$ cat src/rtl/alu_pipe_issue_ctrl.sv
// alu_pipe_issue_ctrl
//
// Issue-side driver and result collector for the 3-stage pipelined ALU.
//
// Ops arrive on a valid/ready handshake. Each part of the control word is
// delivered to the ALU in the stage that uses it:
//   - alu_ctrl[7:4] goes out in the issue cycle, together with the operands.
//   - alu_ctrl[2:0] goes out one active cycle later.
//   - alu_ctrl[3] and alu_cin go out two active cycles later.
//
// A valid/tag shift register runs in lock-step with the ALU stages. The ALU
// results, tagged, are presented on a valid/ready output handshake that
// supports full backpressure. The whole pipe advances only when the output
// stage is empty or is being drained.
//
// Ports:
//   clk, reset_n              clock; synchronous active-low reset
//   in_valid/in_ready         op handshake (in_ready is combinational from out_ready)
//   in_a, in_b                operands
//   in_ctrl, in_cin, in_tag   control word, carry-in and destination tag of the op
//   flush                     synchronous kill of every in-flight op
//   alu_a, alu_b              operands to the ALU (zero when no op is issued)
//   alu_ctrl, alu_cin         control word and carry-in to the ALU, skewed per stage
//   alu_pipe_active           ALU pipeline enable
//   alu_out, alu_cout         ALU result and carry-out
//   out_valid/out_ready       result handshake
//   out_data, out_cout        result, passed through from the ALU
//   out_tag                   tag of the result
//
// Optional build macro ALU_PIPE_ISSUE_STATS_EN adds three 32-bit wrapping
// counters: stat_issued, stat_retired and stat_stall. All three clear on
// reset and on flush.
module alu_pipe_issue_ctrl #(
   parameter int REG_WIDTH  = 16,
   parameter int TAG_WIDTH  = 4,
   parameter int PIPE_DEPTH = 3
) (
   input  logic                 clk,
   input  logic                 reset_n,
   input  logic                 in_valid,
   output logic                 in_ready,
   input  logic [REG_WIDTH-1:0] in_a,
   input  logic [REG_WIDTH-1:0] in_b,
   input  logic [7:0]           in_ctrl,
   input  logic                 in_cin,
   input  logic [TAG_WIDTH-1:0] in_tag,
   input  logic                 flush,
   output logic [REG_WIDTH-1:0] alu_a,
   output logic [REG_WIDTH-1:0] alu_b,
   output logic [7:0]           alu_ctrl,
   output logic                 alu_cin,
   output logic                 alu_pipe_active,
   input  logic [REG_WIDTH-1:0] alu_out,
   input  logic                 alu_cout,
   output logic                 out_valid,
   input  logic                 out_ready,
   output logic [REG_WIDTH-1:0] out_data,
   output logic                 out_cout,
   output logic [TAG_WIDTH-1:0] out_tag
`ifdef ALU_PIPE_ISSUE_STATS_EN
   ,
   output logic [31:0]          stat_issued,
   output logic [31:0]          stat_retired,
   output logic [31:0]          stat_stall
`endif
);

   // The skew and tracking structure below is hard-wired for three ALU stages.
   if (PIPE_DEPTH != 3) begin : g_depth_check
      $error("alu_pipe_issue_ctrl: PIPE_DEPTH must be 3");
   end

   logic                 adv;
   logic                 accept;
   logic                 vld_p0, vld_p1, vld_p2;
   logic [TAG_WIDTH-1:0] tag_p0, tag_p1, tag_p2;
   logic [2:0]           ctrl_lo_p1;
   logic                 ctrl_b3_p1, cin_p1;
   logic                 ctrl_b3_p2, cin_p2;

   // The pipe stalls only when the output stage holds a result that is not
   // being taken. A bubble in any earlier stage never stalls the pipe.
   assign adv             = ~vld_p2 | out_ready;
   assign alu_pipe_active = ~reset_n | adv;
   assign in_ready        = ~reset_n | (adv & ~flush);
   // Ops offered while the block is in reset are dropped.
   assign accept          = reset_n & in_valid & in_ready;

   // Stage 0 (issue): operands and ctrl[7:4] go straight through to the ALU.
   assign alu_a    = accept ? in_a : '0;
   assign alu_b    = accept ? in_b : '0;
   assign alu_ctrl = {(accept ? in_ctrl[7:4] : 4'h0), ctrl_b3_p2, ctrl_lo_p1};
   assign alu_cin  = cin_p2;

   assign out_valid = vld_p2;
   assign out_tag   = tag_p2;
   assign out_data  = alu_out;
   assign out_cout  = alu_cout;

   // Valid bits and skew registers. A flush clears these even while the pipe
   // is stalled, so that nothing issued before the flush can resurface.
   always_ff @(posedge clk) begin
      if (!reset_n || flush) begin
         vld_p0     <= 1'b0;
         vld_p1     <= 1'b0;
         vld_p2     <= 1'b0;
         ctrl_lo_p1 <= 3'b000;
         ctrl_b3_p1 <= 1'b0;
         cin_p1     <= 1'b0;
         ctrl_b3_p2 <= 1'b0;
         cin_p2     <= 1'b0;
      end else if (adv) begin
         vld_p0     <= accept;
         vld_p1     <= vld_p0;
         vld_p2     <= vld_p1;
         // Stage 1: ctrl[2:0] is consumed here. ctrl[3] and cin move one stage on.
         ctrl_lo_p1 <= accept ? in_ctrl[2:0] : 3'b000;
         ctrl_b3_p1 <= accept & in_ctrl[3];
         cin_p1     <= accept & in_cin;
         // Stage 2: ctrl[3] and cin are consumed here.
         ctrl_b3_p2 <= ctrl_b3_p1;
         cin_p2     <= cin_p1;
      end
   end

   // Tags travel with the valid bits. The valid bits alone decide whether a
   // tag is meaningful, so a flush does not need to clear the tags.
   always_ff @(posedge clk) begin
      if (!reset_n) begin
         tag_p0 <= '0;
         tag_p1 <= '0;
         tag_p2 <= '0;
      end else if (adv) begin
         tag_p0 <= in_tag;
         tag_p1 <= tag_p0;
         tag_p2 <= tag_p1;
      end
   end

`ifdef ALU_PIPE_ISSUE_STATS_EN
   always_ff @(posedge clk) begin
      if (!reset_n || flush) begin
         stat_issued  <= '0;
         stat_retired <= '0;
         stat_stall   <= '0;
      end else begin
         if (accept)
            stat_issued <= stat_issued + 32'd1;
         if (vld_p2 && out_ready)
            stat_retired <= stat_retired + 32'd1;
         if (vld_p2 && !out_ready)
            stat_stall <= stat_stall + 32'd1;
      end
   end
`endif

endmodule
$ cat config.mk
export PLATFORM = ihp-sg13g2
export DESIGN_NAME = alu_pipe_issue_ctrl
export DESIGN_NICKNAME = d
export VERILOG_FILES = /design/src/rtl/alu_pipe_issue_ctrl.sv
export SDC_FILE = /design/constraint.sdc
export NUM_CORES = 1
export LEC_CHECK = 0
export ABC_AREA = 1
export BUFFER_PORTS_ARGS = -buffer_cell sg13g2_buf_2
export CORE_MARGIN = 35
export CORE_UTILIZATION = 40
export CTS_BUF_LIST = sg13g2_buf_4 sg13g2_buf_8
export DETAILED_ROUTE_END_ITERATION = 6
export PLACE_DENSITY = 0.81
export SLEW_MARGIN = 25
export SYNTH_ARGS = -nofsm -noshare
export SYNTH_HDL_FRONTEND = slang
export SYNTH_SLANG_ARGS = --single-unit
$ cat constraint.sdc
create_clock -name clk -period 0.97 [get_ports clk]
set_input_delay 0.0485 -clock clk [delete_from_list [all_inputs] [get_ports clk]]
set_output_delay 0.0485 -clock clk [all_outputs]
set_load 0.1 [all_outputs]
==> results of run 1 <==
-- what timing repair did --
item,CTS,global route
cloned,0,0
pin swaps,2,1
hold endpoints to repair,0,0
setup endpoints to repair,35,41
setup buffers,8,0
resized for setup,15,2
-- layout by cell type (no fill, tap or decap), drive strengths merged --
master | synthesis | final
o21ai | 1 | 1
inv | 7 | 10
nor2b | 36 | 36
nor2 | 3 | 3
tiehi | 1 | 22
dfrbpq | 22 | 22
nand3 | 4 | 4
a21oi | 18 | 18
buf | 25 | 122
nand2 | 41 | 41
nand4 | 3 | 3
-- cells in the mapped netlist (all sizes together) --
cell    count
dfrbpq     22
nor2b      36
nand2      41
buf        25
inv         7
nand4       3
nand3       4
a21oi      18
tiehi       1
nor2        3
o21ai       1
-- flip-flops by register name, summed over array words and instances (netlist names) --
name / flops
alu_cin: 1
vld_p1: 1
vld_p0: 1
tag_p0: 4
cin_p1: 1
ctrl_lo_p1: 3
tag_p1: 4
ctrl_b3_p1: 1
ctrl_b3_p2: 1
out_valid: 1
out_tag: 4
-- how the worst max path moves through the flow --
stage / from / end / slack [ns] / cells past startpoint
floorplan: out_valid / in_ready / -0.33 / 4
global placement: out_valid / tag_p0[0] / 0.11 / 6
detailed placement: reset_n / alu_a[5] / 0.03 / 7
CTS: out_valid / alu_a[5] / -0.04 / 7
global route: out_valid / alu_a[3] / -0.09 / 7
finish: out_valid / alu_a[3] / -0.03 / 7
-- worst max-delay path, delay by kind of cell, from the launching register on --
family	cells	cell delay, ns
buffers and inverters	4	0.33
flip-flops	1	0.19
AND/OR/NAND/NOR	3	0.24
-- metal layers --
layer | up-vias | share of wire, % | routed length, um | track usage, %
Metal1 | 724 | - | - | -
Metal2 | 689 | 51 | 5015 | 14.40
Metal3 | 43 | 47 | 4666 | 10.29
Metal4 | 0 | 2.0 | 194 | 0.1838
Metal5 | - | 0 | 0 | 0
-- through the flow --
stage | instances | area [um2] | total power, uW
after floorplan | 182 | 2633 | 1710
after global placement | 268 | 4648 | 1821
after detailed placement | 268 | 4648 | 1835
after CTS | 284 | 4877 | 2245
after global routing | 282 | 4870 | 2294
final | 282 | 4870 | 2239
-- cell families after synthesis --
| logic type | after synthesis |
|---|---|
| DFF | 22 |
| and+or+nand+nor | 87 |
| other | 1 |
| buffers and inverters | 32 |
| AOI/OAI and AO/OA | 19 |
-- power by group through the flow --
stage          Clock [uW]  Combinational (uW)  Sequential, uW
2_1_floorplan           0                 405            1300
3_3_place_gp            0                 544            1280
3_5_place_dp            0                 555            1280
4_1_cts               407                 574            1260
5_1_grt               434                 595            1270
6_report              399                 575            1260
-- layout make-up --
cell class                 count  area share (%)
multi-input combinational    106           21.13
tie                           22           3.279
inverter                       7           1.043
clock buffer                   5           1.490
sequential                    22           22.17
clock inverter                 3          0.3353
timing repair buffer         117           50.56
==> impl_metrics.csv, run 1 <==
group,metric,value,unit
synth,yosys.area_share.simple,34.03,%
final_layout,nets,348,
global_route,grt_util_all_layers,6.113,%
power,switching_power,499.2,uW
clock_tree,cts.path.max_buffers,2,
floorplan,start_util,42.60,%
final_layout,area_delta_synth_final,108.5,%
run_status,violations,"setup timing",
detailed_routing,via_count,1456,
sta,hold_viol_final,0,
critical_path,endpoint_kind,"primary output",
synth,synthCells,161,
synth,yosysTopAreaCell,"dfrbpq_1",
synth,yosys.area_share.xor_xnor,0,%
floorplan,taps,0,
worst_hold_path,hold_class,"input pin to flop",
floorplan,fp.dieW,146.4,um
power,p_leak,0.1234,uW
detailed_routing,route.detailed.drc,0,
power,power.share.switching,22.30,%
detailed_routing,drt-total-wl,9876,um
detailed_routing,viasPerCell,5.163,
sta,setup_violations,28,
place,dpl_worst_slack,0.03382,ns
final_layout,drive_gt1_share,54.26,%
critical_path,worstPathRequired,0.92,ns
power,max-vdd-ir-drop,2.920,mV
place,gp_congestion,0.6241,
critical_path,r2r_slack,0.04,ns
critical_path,worst_path_max_delay_cell,"dfrbpq_2",
sta,tightest_slew,0.2450,ns
worst_hold_path,min_path_cells,3,
final_layout,multi_input_area,1029,um2
place,dpl.hpwl,8675,um
floorplan,fp-row-count,19,
detailed_routing,ant_nets,0,
sta,skew,0.006293,ns
critical_path,reg2reg_to,"cin_p1",
sta,fin_setup_tns,-0.2601,ns
global_route,grt_antenna_before_repair,0,
synth,yosysUniqueCellTypes,17,
synth,syn-cell-area,2335,um2
clock_tree,cts_buffers,5,
run_status,outcome,"finished, violations left",
clock_tree,path_clk_slew,0.04,ns
global_route,grt-ovfl-total,0,
clock_tree,clock_sinks,22,
synth,synth_area_leaders,"dfrbpq_1, nand2_1, nor2b_2, a21oi_1, nor2b_1",
floorplan,die_y,146.4,um
synth,yosys_warnings,1,
critical_path,crit_top_cell,"nor2_2",
flow_run,maxCapViolCount,0,
global_route,grt_max_degree,9,
sta,fin_crit,0.9960,ns
synth,synth_comb_area_leader,"simple AND/OR/NAND/NOR gates",
clock_tree,cts_root_buf,"buf_4",
sta,timing.fmax,1004,MHz
power,p_per_area,459.7,nW/um2
worst_hold_path,min_from,"in_ctrl[2]",
power,p_seq_share,56.5,%
clock_tree,cts_tree,"built",
global_route,grt_pass1_vias,1508,
power,combPwrFrac,25.7,%
critical_path,start_kind,"flop",
sta,drv_fanout,0,
synth,avgSynthCellArea,14.50,um2
critical_path,path_class,"flop to primary output",
floorplan,dieArea,21430,um2
sta,rsz0062_at_grt,"yes",
sta,report.final.slew_viol_count,0,
critical_path,rr_worst_depth,6,
synth,synth-seq-cells,22,
floorplan,core_area,5481,um2
power,intPower,1739,uW
synth,yosysTopAreaCellShare,46.15,%
detailed_routing,avgRoutedWirePerCell,35.02,um
worst_hold_path,min_to,"ctrl_lo_p1[2]",
global_route,grt_pass1_wl,13530,um
clock_tree,ctsHtreeMaxLevel,2,
critical_path,slowest_delay,0.19,ns
critical_path,r2r_start,"out_valid",
final_layout,antenna_cells,0,
synth,ys_seq_area_share,46.15,%
final_layout,fill_cells,137,
place,port_buffers,97,
critical_path,cp.arrival,0.95,ns
detailed_routing,firstDrtPassIters,4,
floorplan,ios,132,
detailed_routing,drtIter0Drc,95,
sta,hold_ws,0.02602,ns
clock_tree,holdBufCountCts,0,
sta,maxSlewHeadroom,90.23,%
sta,finalCritPeriodShare,102.7,%
final_layout,fin_util,88.84,%
clock_tree,clock_latency,0.19,ns
final_layout,final-seq-area,1080,um2
sta,setup_slack,-0.02601,ns
critical_path,path_max_fanout,8,
synth,synth.area.mux_share,0,%
synth,synth_compound_area_share,7.382,%
critical_path,path_cells,"inv_2, nor2_2, nor2_2, inv_4, buf_8, nor2b_2, buf_16",
power,p_clk_share,17.8,%
Power figures use the tool's default switching activity.
==> run 2: changes to the inputs <==
--- a/config.mk
+++ b/config.mk
@@ -6,13 +6,15 @@
 export NUM_CORES = 1
 export LEC_CHECK = 0
 export ABC_AREA = 1
+export ABC_CLOCK_PERIOD_IN_PS = 970
 export BUFFER_PORTS_ARGS = -buffer_cell sg13g2_buf_2
 export CORE_MARGIN = 35
 export CORE_UTILIZATION = 40
 export CTS_BUF_LIST = sg13g2_buf_4 sg13g2_buf_8
 export DETAILED_ROUTE_END_ITERATION = 6
 export PLACE_DENSITY = 0.81
-export SLEW_MARGIN = 25
+export RECOVER_POWER = 50
+export SLEW_MARGIN = 20
 export SYNTH_ARGS = -nofsm -noshare
 export SYNTH_HDL_FRONTEND = slang
 export SYNTH_SLANG_ARGS = --single-unit
==> run 2 against run 1 <==
The run still ends with setup timing unresolved. Total power about the same. Via count about the same. Critical path depth unchanged. Worst setup slack worse by 0.0011 ns. Cell count stayed put. Sequential cell count unchanged. Critical path type unchanged. Highest routed layer unchanged.
==> impl_metrics.csv, run 2 (synthesis results as in run 1) <==
group,metric,value,unit
flow_run,maxCapViolCount,0,
sta,hold_viol_final,0,
detailed_routing,ant_nets,0,
global_route,metal4_usage,0.1838,%
detailed_routing,route.detailed.drc,0,
sta,rsz0062_at_grt,"yes",
critical_path,path_class,"flop to primary output",
sta,setup_slack,-0.02715,ns
detailed_routing,via_count,1457,
final_layout,final_common_cell,"buf_2",
sta,hold_ws,0.02540,ns
clock_tree,ctsHtreeMaxLevel,2,
critical_path,start_kind,"flop",
detailed_routing,firstDrtPassIters,4,
place,gp_congestion,0.6241,
final_layout,final_cell_mix,"buf_2, nand2_1, buf_16",
power,p_leak,0.1231,uW
power,finalPower,2239,uW
floorplan,taps,0,
global_route,grt_antenna_before_repair,0,
clock_tree,cts_buffers,5,
final_layout,area_delta_synth_final,107.9,%
critical_path,cp.arrival,0.95,ns
clock_tree,clock_latency,0.20,ns
detailed_routing,drtIter0Drc,103,
critical_path,endpoint_kind,"primary output",
place,port_buffers,97,
clock_tree,cts.path.max_buffers,2,
final_layout,final_cells,282,
clock_tree,cts_tree,"built",
clock_tree,path_clk_slew,0.04,ns
critical_path,worstPathRequired,0.92,ns
clock_tree,clock_sinks,22,
power,p_per_area,461.0,nW/um2
detailed_routing,avgRoutedWirePerCell,34.96,um
sta,drv_fanout,0,
global_route,grt_util_all_layers,6.113,%
final_layout,nets,348,
sta,maxSlewHeadroom,82.83,%
worst_hold_path,hold_class,"input pin to flop",
run_status,violations,"setup timing",
global_route,busiest_layer,"Metal2",
run_status,outcome,"finished, violations left",
place,dpl.cell_count,268,
sta,tightest_slew,0.4305,ns
place,dpl.hpwl,8675,um
floorplan,fp-row-count,19,
global_route,grt_pass1_vias,1508,
sta,fin_setup_tns,-0.2903,ns
sta,report.final.slew_viol_count,0,
final_layout,antenna_cells,0,
floorplan,ios,132,
place,dpl_worst_slack,0.03382,ns
floorplan,dieArea,21430,um2
sta,finalCritPeriodShare,102.8,%
detailed_routing,drt-total-wl,9858,um
floorplan,start_util,42.60,%
global_route,grt.metal3_usage,10.29,%
floorplan,core_area,5481,um2
global_route,grt_max_degree,9,
final_layout,drive_gt1_share,51.42,%
sta,fin_crit,0.9971,ns
clock_tree,cts_root_buf,"buf_4",
sta,skew,0.007407,ns
sta,setup_violations,29,
power,max-vdd-ir-drop,2.975,mV
floorplan,die_y,146.4,um
global_route,grt_pass1_wl,13530,um
sta,timing.fmax,1003,MHz
global_route,grt-ovfl-total,0,
critical_path,path_max_fanout,8,
final_layout,fill_cells,143,
floorplan,fp.dieW,146.4,um
global_route,grt_use_metal2,14.40,%
detailed_routing,viasPerCell,5.167,
[run 2: changes by cell type in the layout (fill, tap and decap cells not counted)]
cell / previous run / this run
buf_1: 12 / 20
buf_2: 60 / 52
[run 2: power breakdown]
group | switching (uW) | internal (uW)
Combinational | 290 | 283
Clock | 202 | 199
Sequential | 9.39 | 1260
Total | 501 | 1740
[run 2: worst max-delay path, stage by stage, from the launching register on]
cell and delay [ns]:
dfrbpq_2 0.19, inv_2 0.03, nor2_2 0.04, nor2_2 0.09, inv_4 0.08, buf_8 0.10
nor2b_2 0.11, buf_16 0.12
[run 2: routing by layer]
layer	vias up	wire, um
Metal5	-	0
Metal4	0	282
Metal3	49	4647
Metal2	686	4928
Metal1	722	-
[run 2: per-stage QoR]
stage | instance area, um2 | util, %
2_1_floorplan | 2633 | -
3_3_place_gp | 4648 | 84.81
3_5_place_dp | 4648 | 84.81
4_1_cts | 4877 | 88.98
5_1_grt | 4855 | 88.58
6_report | 4855 | 88.58
[run 2: final cells by class]
class / instances / area, um2 / share of cell area (%)
Clock buffer: 5 / 72.58 / 1.495
Sequential cell: 22 / 1080 / 22.23
Inverter: 7 / 50.80 / 1.046
Multi-Input combinational cell: 106 / 1029 / 21.19
Clock inverter: 3 / 16.33 / 0.3363
Tie cell: 22 / 159.7 / 3.288
Timing Repair Buffer: 117 / 2448 / 50.41
[run 2: repair_timing]
action                     4_1_cts  5_1_grt
hold buffers                     0        0
resized for setup               15        2
setup buffers                    8        0
setup endpoints to repair       35       41
pin swaps                        2        1
[run 2: final timing paths]
check	startpoint	end	slack, ns	cells past startpoint
setup / recovery	out_valid	alu_a[3]	-0.03	7
setup reg to reg	out_valid	cin_p1	0.04	9
hold reg to reg	out_tag[2]	out_tag[2]	0.30	2
hold / removal	in_ctrl[2]	ctrl_lo_p1[2]	0.03	3
==> run 3: changes to the inputs <==
--- a/config.mk
+++ b/config.mk
@@ -7,13 +7,14 @@
 export LEC_CHECK = 0
 export ABC_AREA = 1
 export ABC_CLOCK_PERIOD_IN_PS = 970
-export BUFFER_PORTS_ARGS = -buffer_cell sg13g2_buf_2
+export BUFFER_PORTS_ARGS = -buffer_cell sg13g2_buf_4
 export CORE_MARGIN = 35
 export CORE_UTILIZATION = 40
 export CTS_BUF_LIST = sg13g2_buf_4 sg13g2_buf_8
 export DETAILED_ROUTE_END_ITERATION = 6
 export PLACE_DENSITY = 0.81
 export RECOVER_POWER = 50
+export SKIP_CTS_REPAIR_TIMING = 1
 export SLEW_MARGIN = 20
 export SYNTH_ARGS = -nofsm -noshare
 export SYNTH_HDL_FRONTEND = slang
==> run 3 against run 2 <==
The flow still finishes with violations (setup timing). Global-route usage decreased by 1.1 points. Maximum frequency decreased by 4.2%. Utilization decreased by 10 points. Cell area decreased by 11%. Sequential power about the same. Sequential share of layout area increased by 2.9 points.
==> impl_metrics.csv, run 3 (synthesis results as in run 1) <==
group,metric,value,unit
sta,tightest_slew,0.4299,ns
final_layout,final_cell_mix,"buf_4, nand2_1, buf_8",
sta,rsz0062_at_grt,"yes",
detailed_routing,firstDrtPassIters,4,
critical_path,path_max_fanout,8,
final_layout,nets,346,
sta,report.final.slew_viol_count,0,
global_route,grt-ovfl-total,0,
clock_tree,cts_tree,"built",
detailed_routing,ant_nets,0,
detailed_routing,drt-total-wl,9049,um
power,finalPower,2187,uW
power,p_leak,0.1299,uW
critical_path,cp.arrival,0.99,ns
sta,setup_violations,36,
critical_path,endpoint_kind,"primary output",
sta,skew,0.004961,ns
power,p_per_area,508.8,nW/um2
worst_hold_path,hold_class,"input pin to flop",
critical_path,cp-startpoint,"out_valid",
run_status,outcome,"finished, violations left",
sta,fin_setup_tns,-1.477,ns
critical_path,start_kind,"flop",
detailed_routing,drtIter0Drc,69,
clock_tree,cts_root_buf,"buf_4",
detailed_routing,avgRoutedWirePerCell,32.32,um
global_route,grt_pass1_wl,11260,um
floorplan,taps,0,
detailed_routing,wl_metal2,4501,um
critical_path,worstPathRequired,0.92,ns
floorplan,dieArea,21430,um2
final_layout,stdcell_area,4298,um2
floorplan,core_area,5481,um2
detailed_routing,route.detailed.drc,0,
run_status,violations,"setup timing",
place,dpl_worst_slack,0.09064,ns
clock_tree,cts.path.max_buffers,2,
clock_tree,ctsHtreeMaxLevel,2,
detailed_routing,metal4_length,98,um
clock_tree,clock_latency,0.19,ns
clock_tree,cts_buffers,5,
critical_path,rr_worst_depth,6,
final_layout,antenna_cells,0,
detailed_routing,via_count,1337,
sta,maxSlewHeadroom,82.86,%
global_route,grt_util_all_layers,5.047,%
place,gp_congestion,0.6127,
critical_path,r2r_slack,0.12,ns
final_layout,drive_gt1_share,51.79,%
sta,timing.fmax,960.8,MHz
floorplan,die_y,146.4,um
critical_path,r2r_start,"out_valid",
critical_path,path_class,"flop to primary output",
sta,fin_crit,1.041,ns
final_layout,final_common_cell,"buf_4",
floorplan,ios,132,
place,dpl.hpwl,7324,um
critical_path,reg2reg_to,"tag_p0[0]",
final_layout,area_delta_synth_final,84.07,%
detailed_routing,route.metal3.wl,4449,um
flow_run,maxCapViolCount,0,
critical_path,crit_path_end,"alu_a[5]",
clock_tree,clock_sinks,22,
place,place_area,3837,um2
floorplan,fp-row-count,19,
floorplan,fp.dieW,146.4,um
place,port_buffers,97,
global_route,grt_pass1_vias,1409,
power,max-vdd-ir-drop,6.786,mV
global_route,grt_antenna_before_repair,0,
sta,drv_fanout,0,
floorplan,start_util,42.60,%
sta,finalCritPeriodShare,107.3,%
sta,setup_slack,-0.07083,ns
clock_tree,path_clk_slew,0.04,ns
sta,hold_viol_final,0,
global_route,grt_max_degree,9,
detailed_routing,viasPerCell,4.775,
## run 3: cell count changes in the layout (fill, tap and decap cells not counted), sizes merged
cell and change:
buf -2
## run 3: how the worst min path moves through the flow
stage,startpoint,end,slack [ns],cells past startpoint
floorplan,in_cin,cin_p1,0.15,2
global placement,alu_out[0],out_data[0],0.1,0
detailed placement,alu_out[0],out_data[0],0.1,0
CTS,in_ctrl[2],ctrl_lo_p1[2],0.01,3
global route,in_ctrl[2],ctrl_lo_p1[2],0.008,3
finish,in_ctrl[2],ctrl_lo_p1[2],0.02,3
## run 3: report_power, final
part           internal (uW)  switching, uW  total [uW]
clock                    199            198         397
sequential              1260           9.25        1260
combinational            254            272         525
total                   1710            479        2190
## run 3: stage by stage
| step | hold WS, ns | utilization (%) | std cells |
|---|---|---|---|
| after floorplan | 0.1459 | - | 182 |
| after global placement | 0.09740 | 70.01 | 268 |
| after detailed placement | 0.09740 | 70.01 | 268 |
| after CTS | 0.01165 | 71.63 | 276 |
| after global routing | 0.008351 | 78.42 | 280 |
| final | 0.01694 | 78.42 | 280 |
## run 3: final cells by class
type	instances	area, um2
multi-input combinational	106	1029
inverter	7	50.80
fill	214	1183
sequential	22	1080
clock buffer	5	72.58
tie	22	159.7
clock inverter	3	16.33
timing repair buffer	115	1891
## run 3: per-layer routing
metal / track usage [%] / share of wire, %
Metal2: 10.58 / 50
Metal3: 9.508 / 49
Metal4: 0.1838 / 1.1
Metal5: 0 / 0
## run 3: worst max-delay path: stages (launching register included)
cell	delay, ns
dfrbpq_2	0.20
inv_2	0.03
nor2_2	0.03
nor2_2	0.13
inv_4	0.09
buf_8	0.11
nor2b_2	0.08
buf_8	0.13
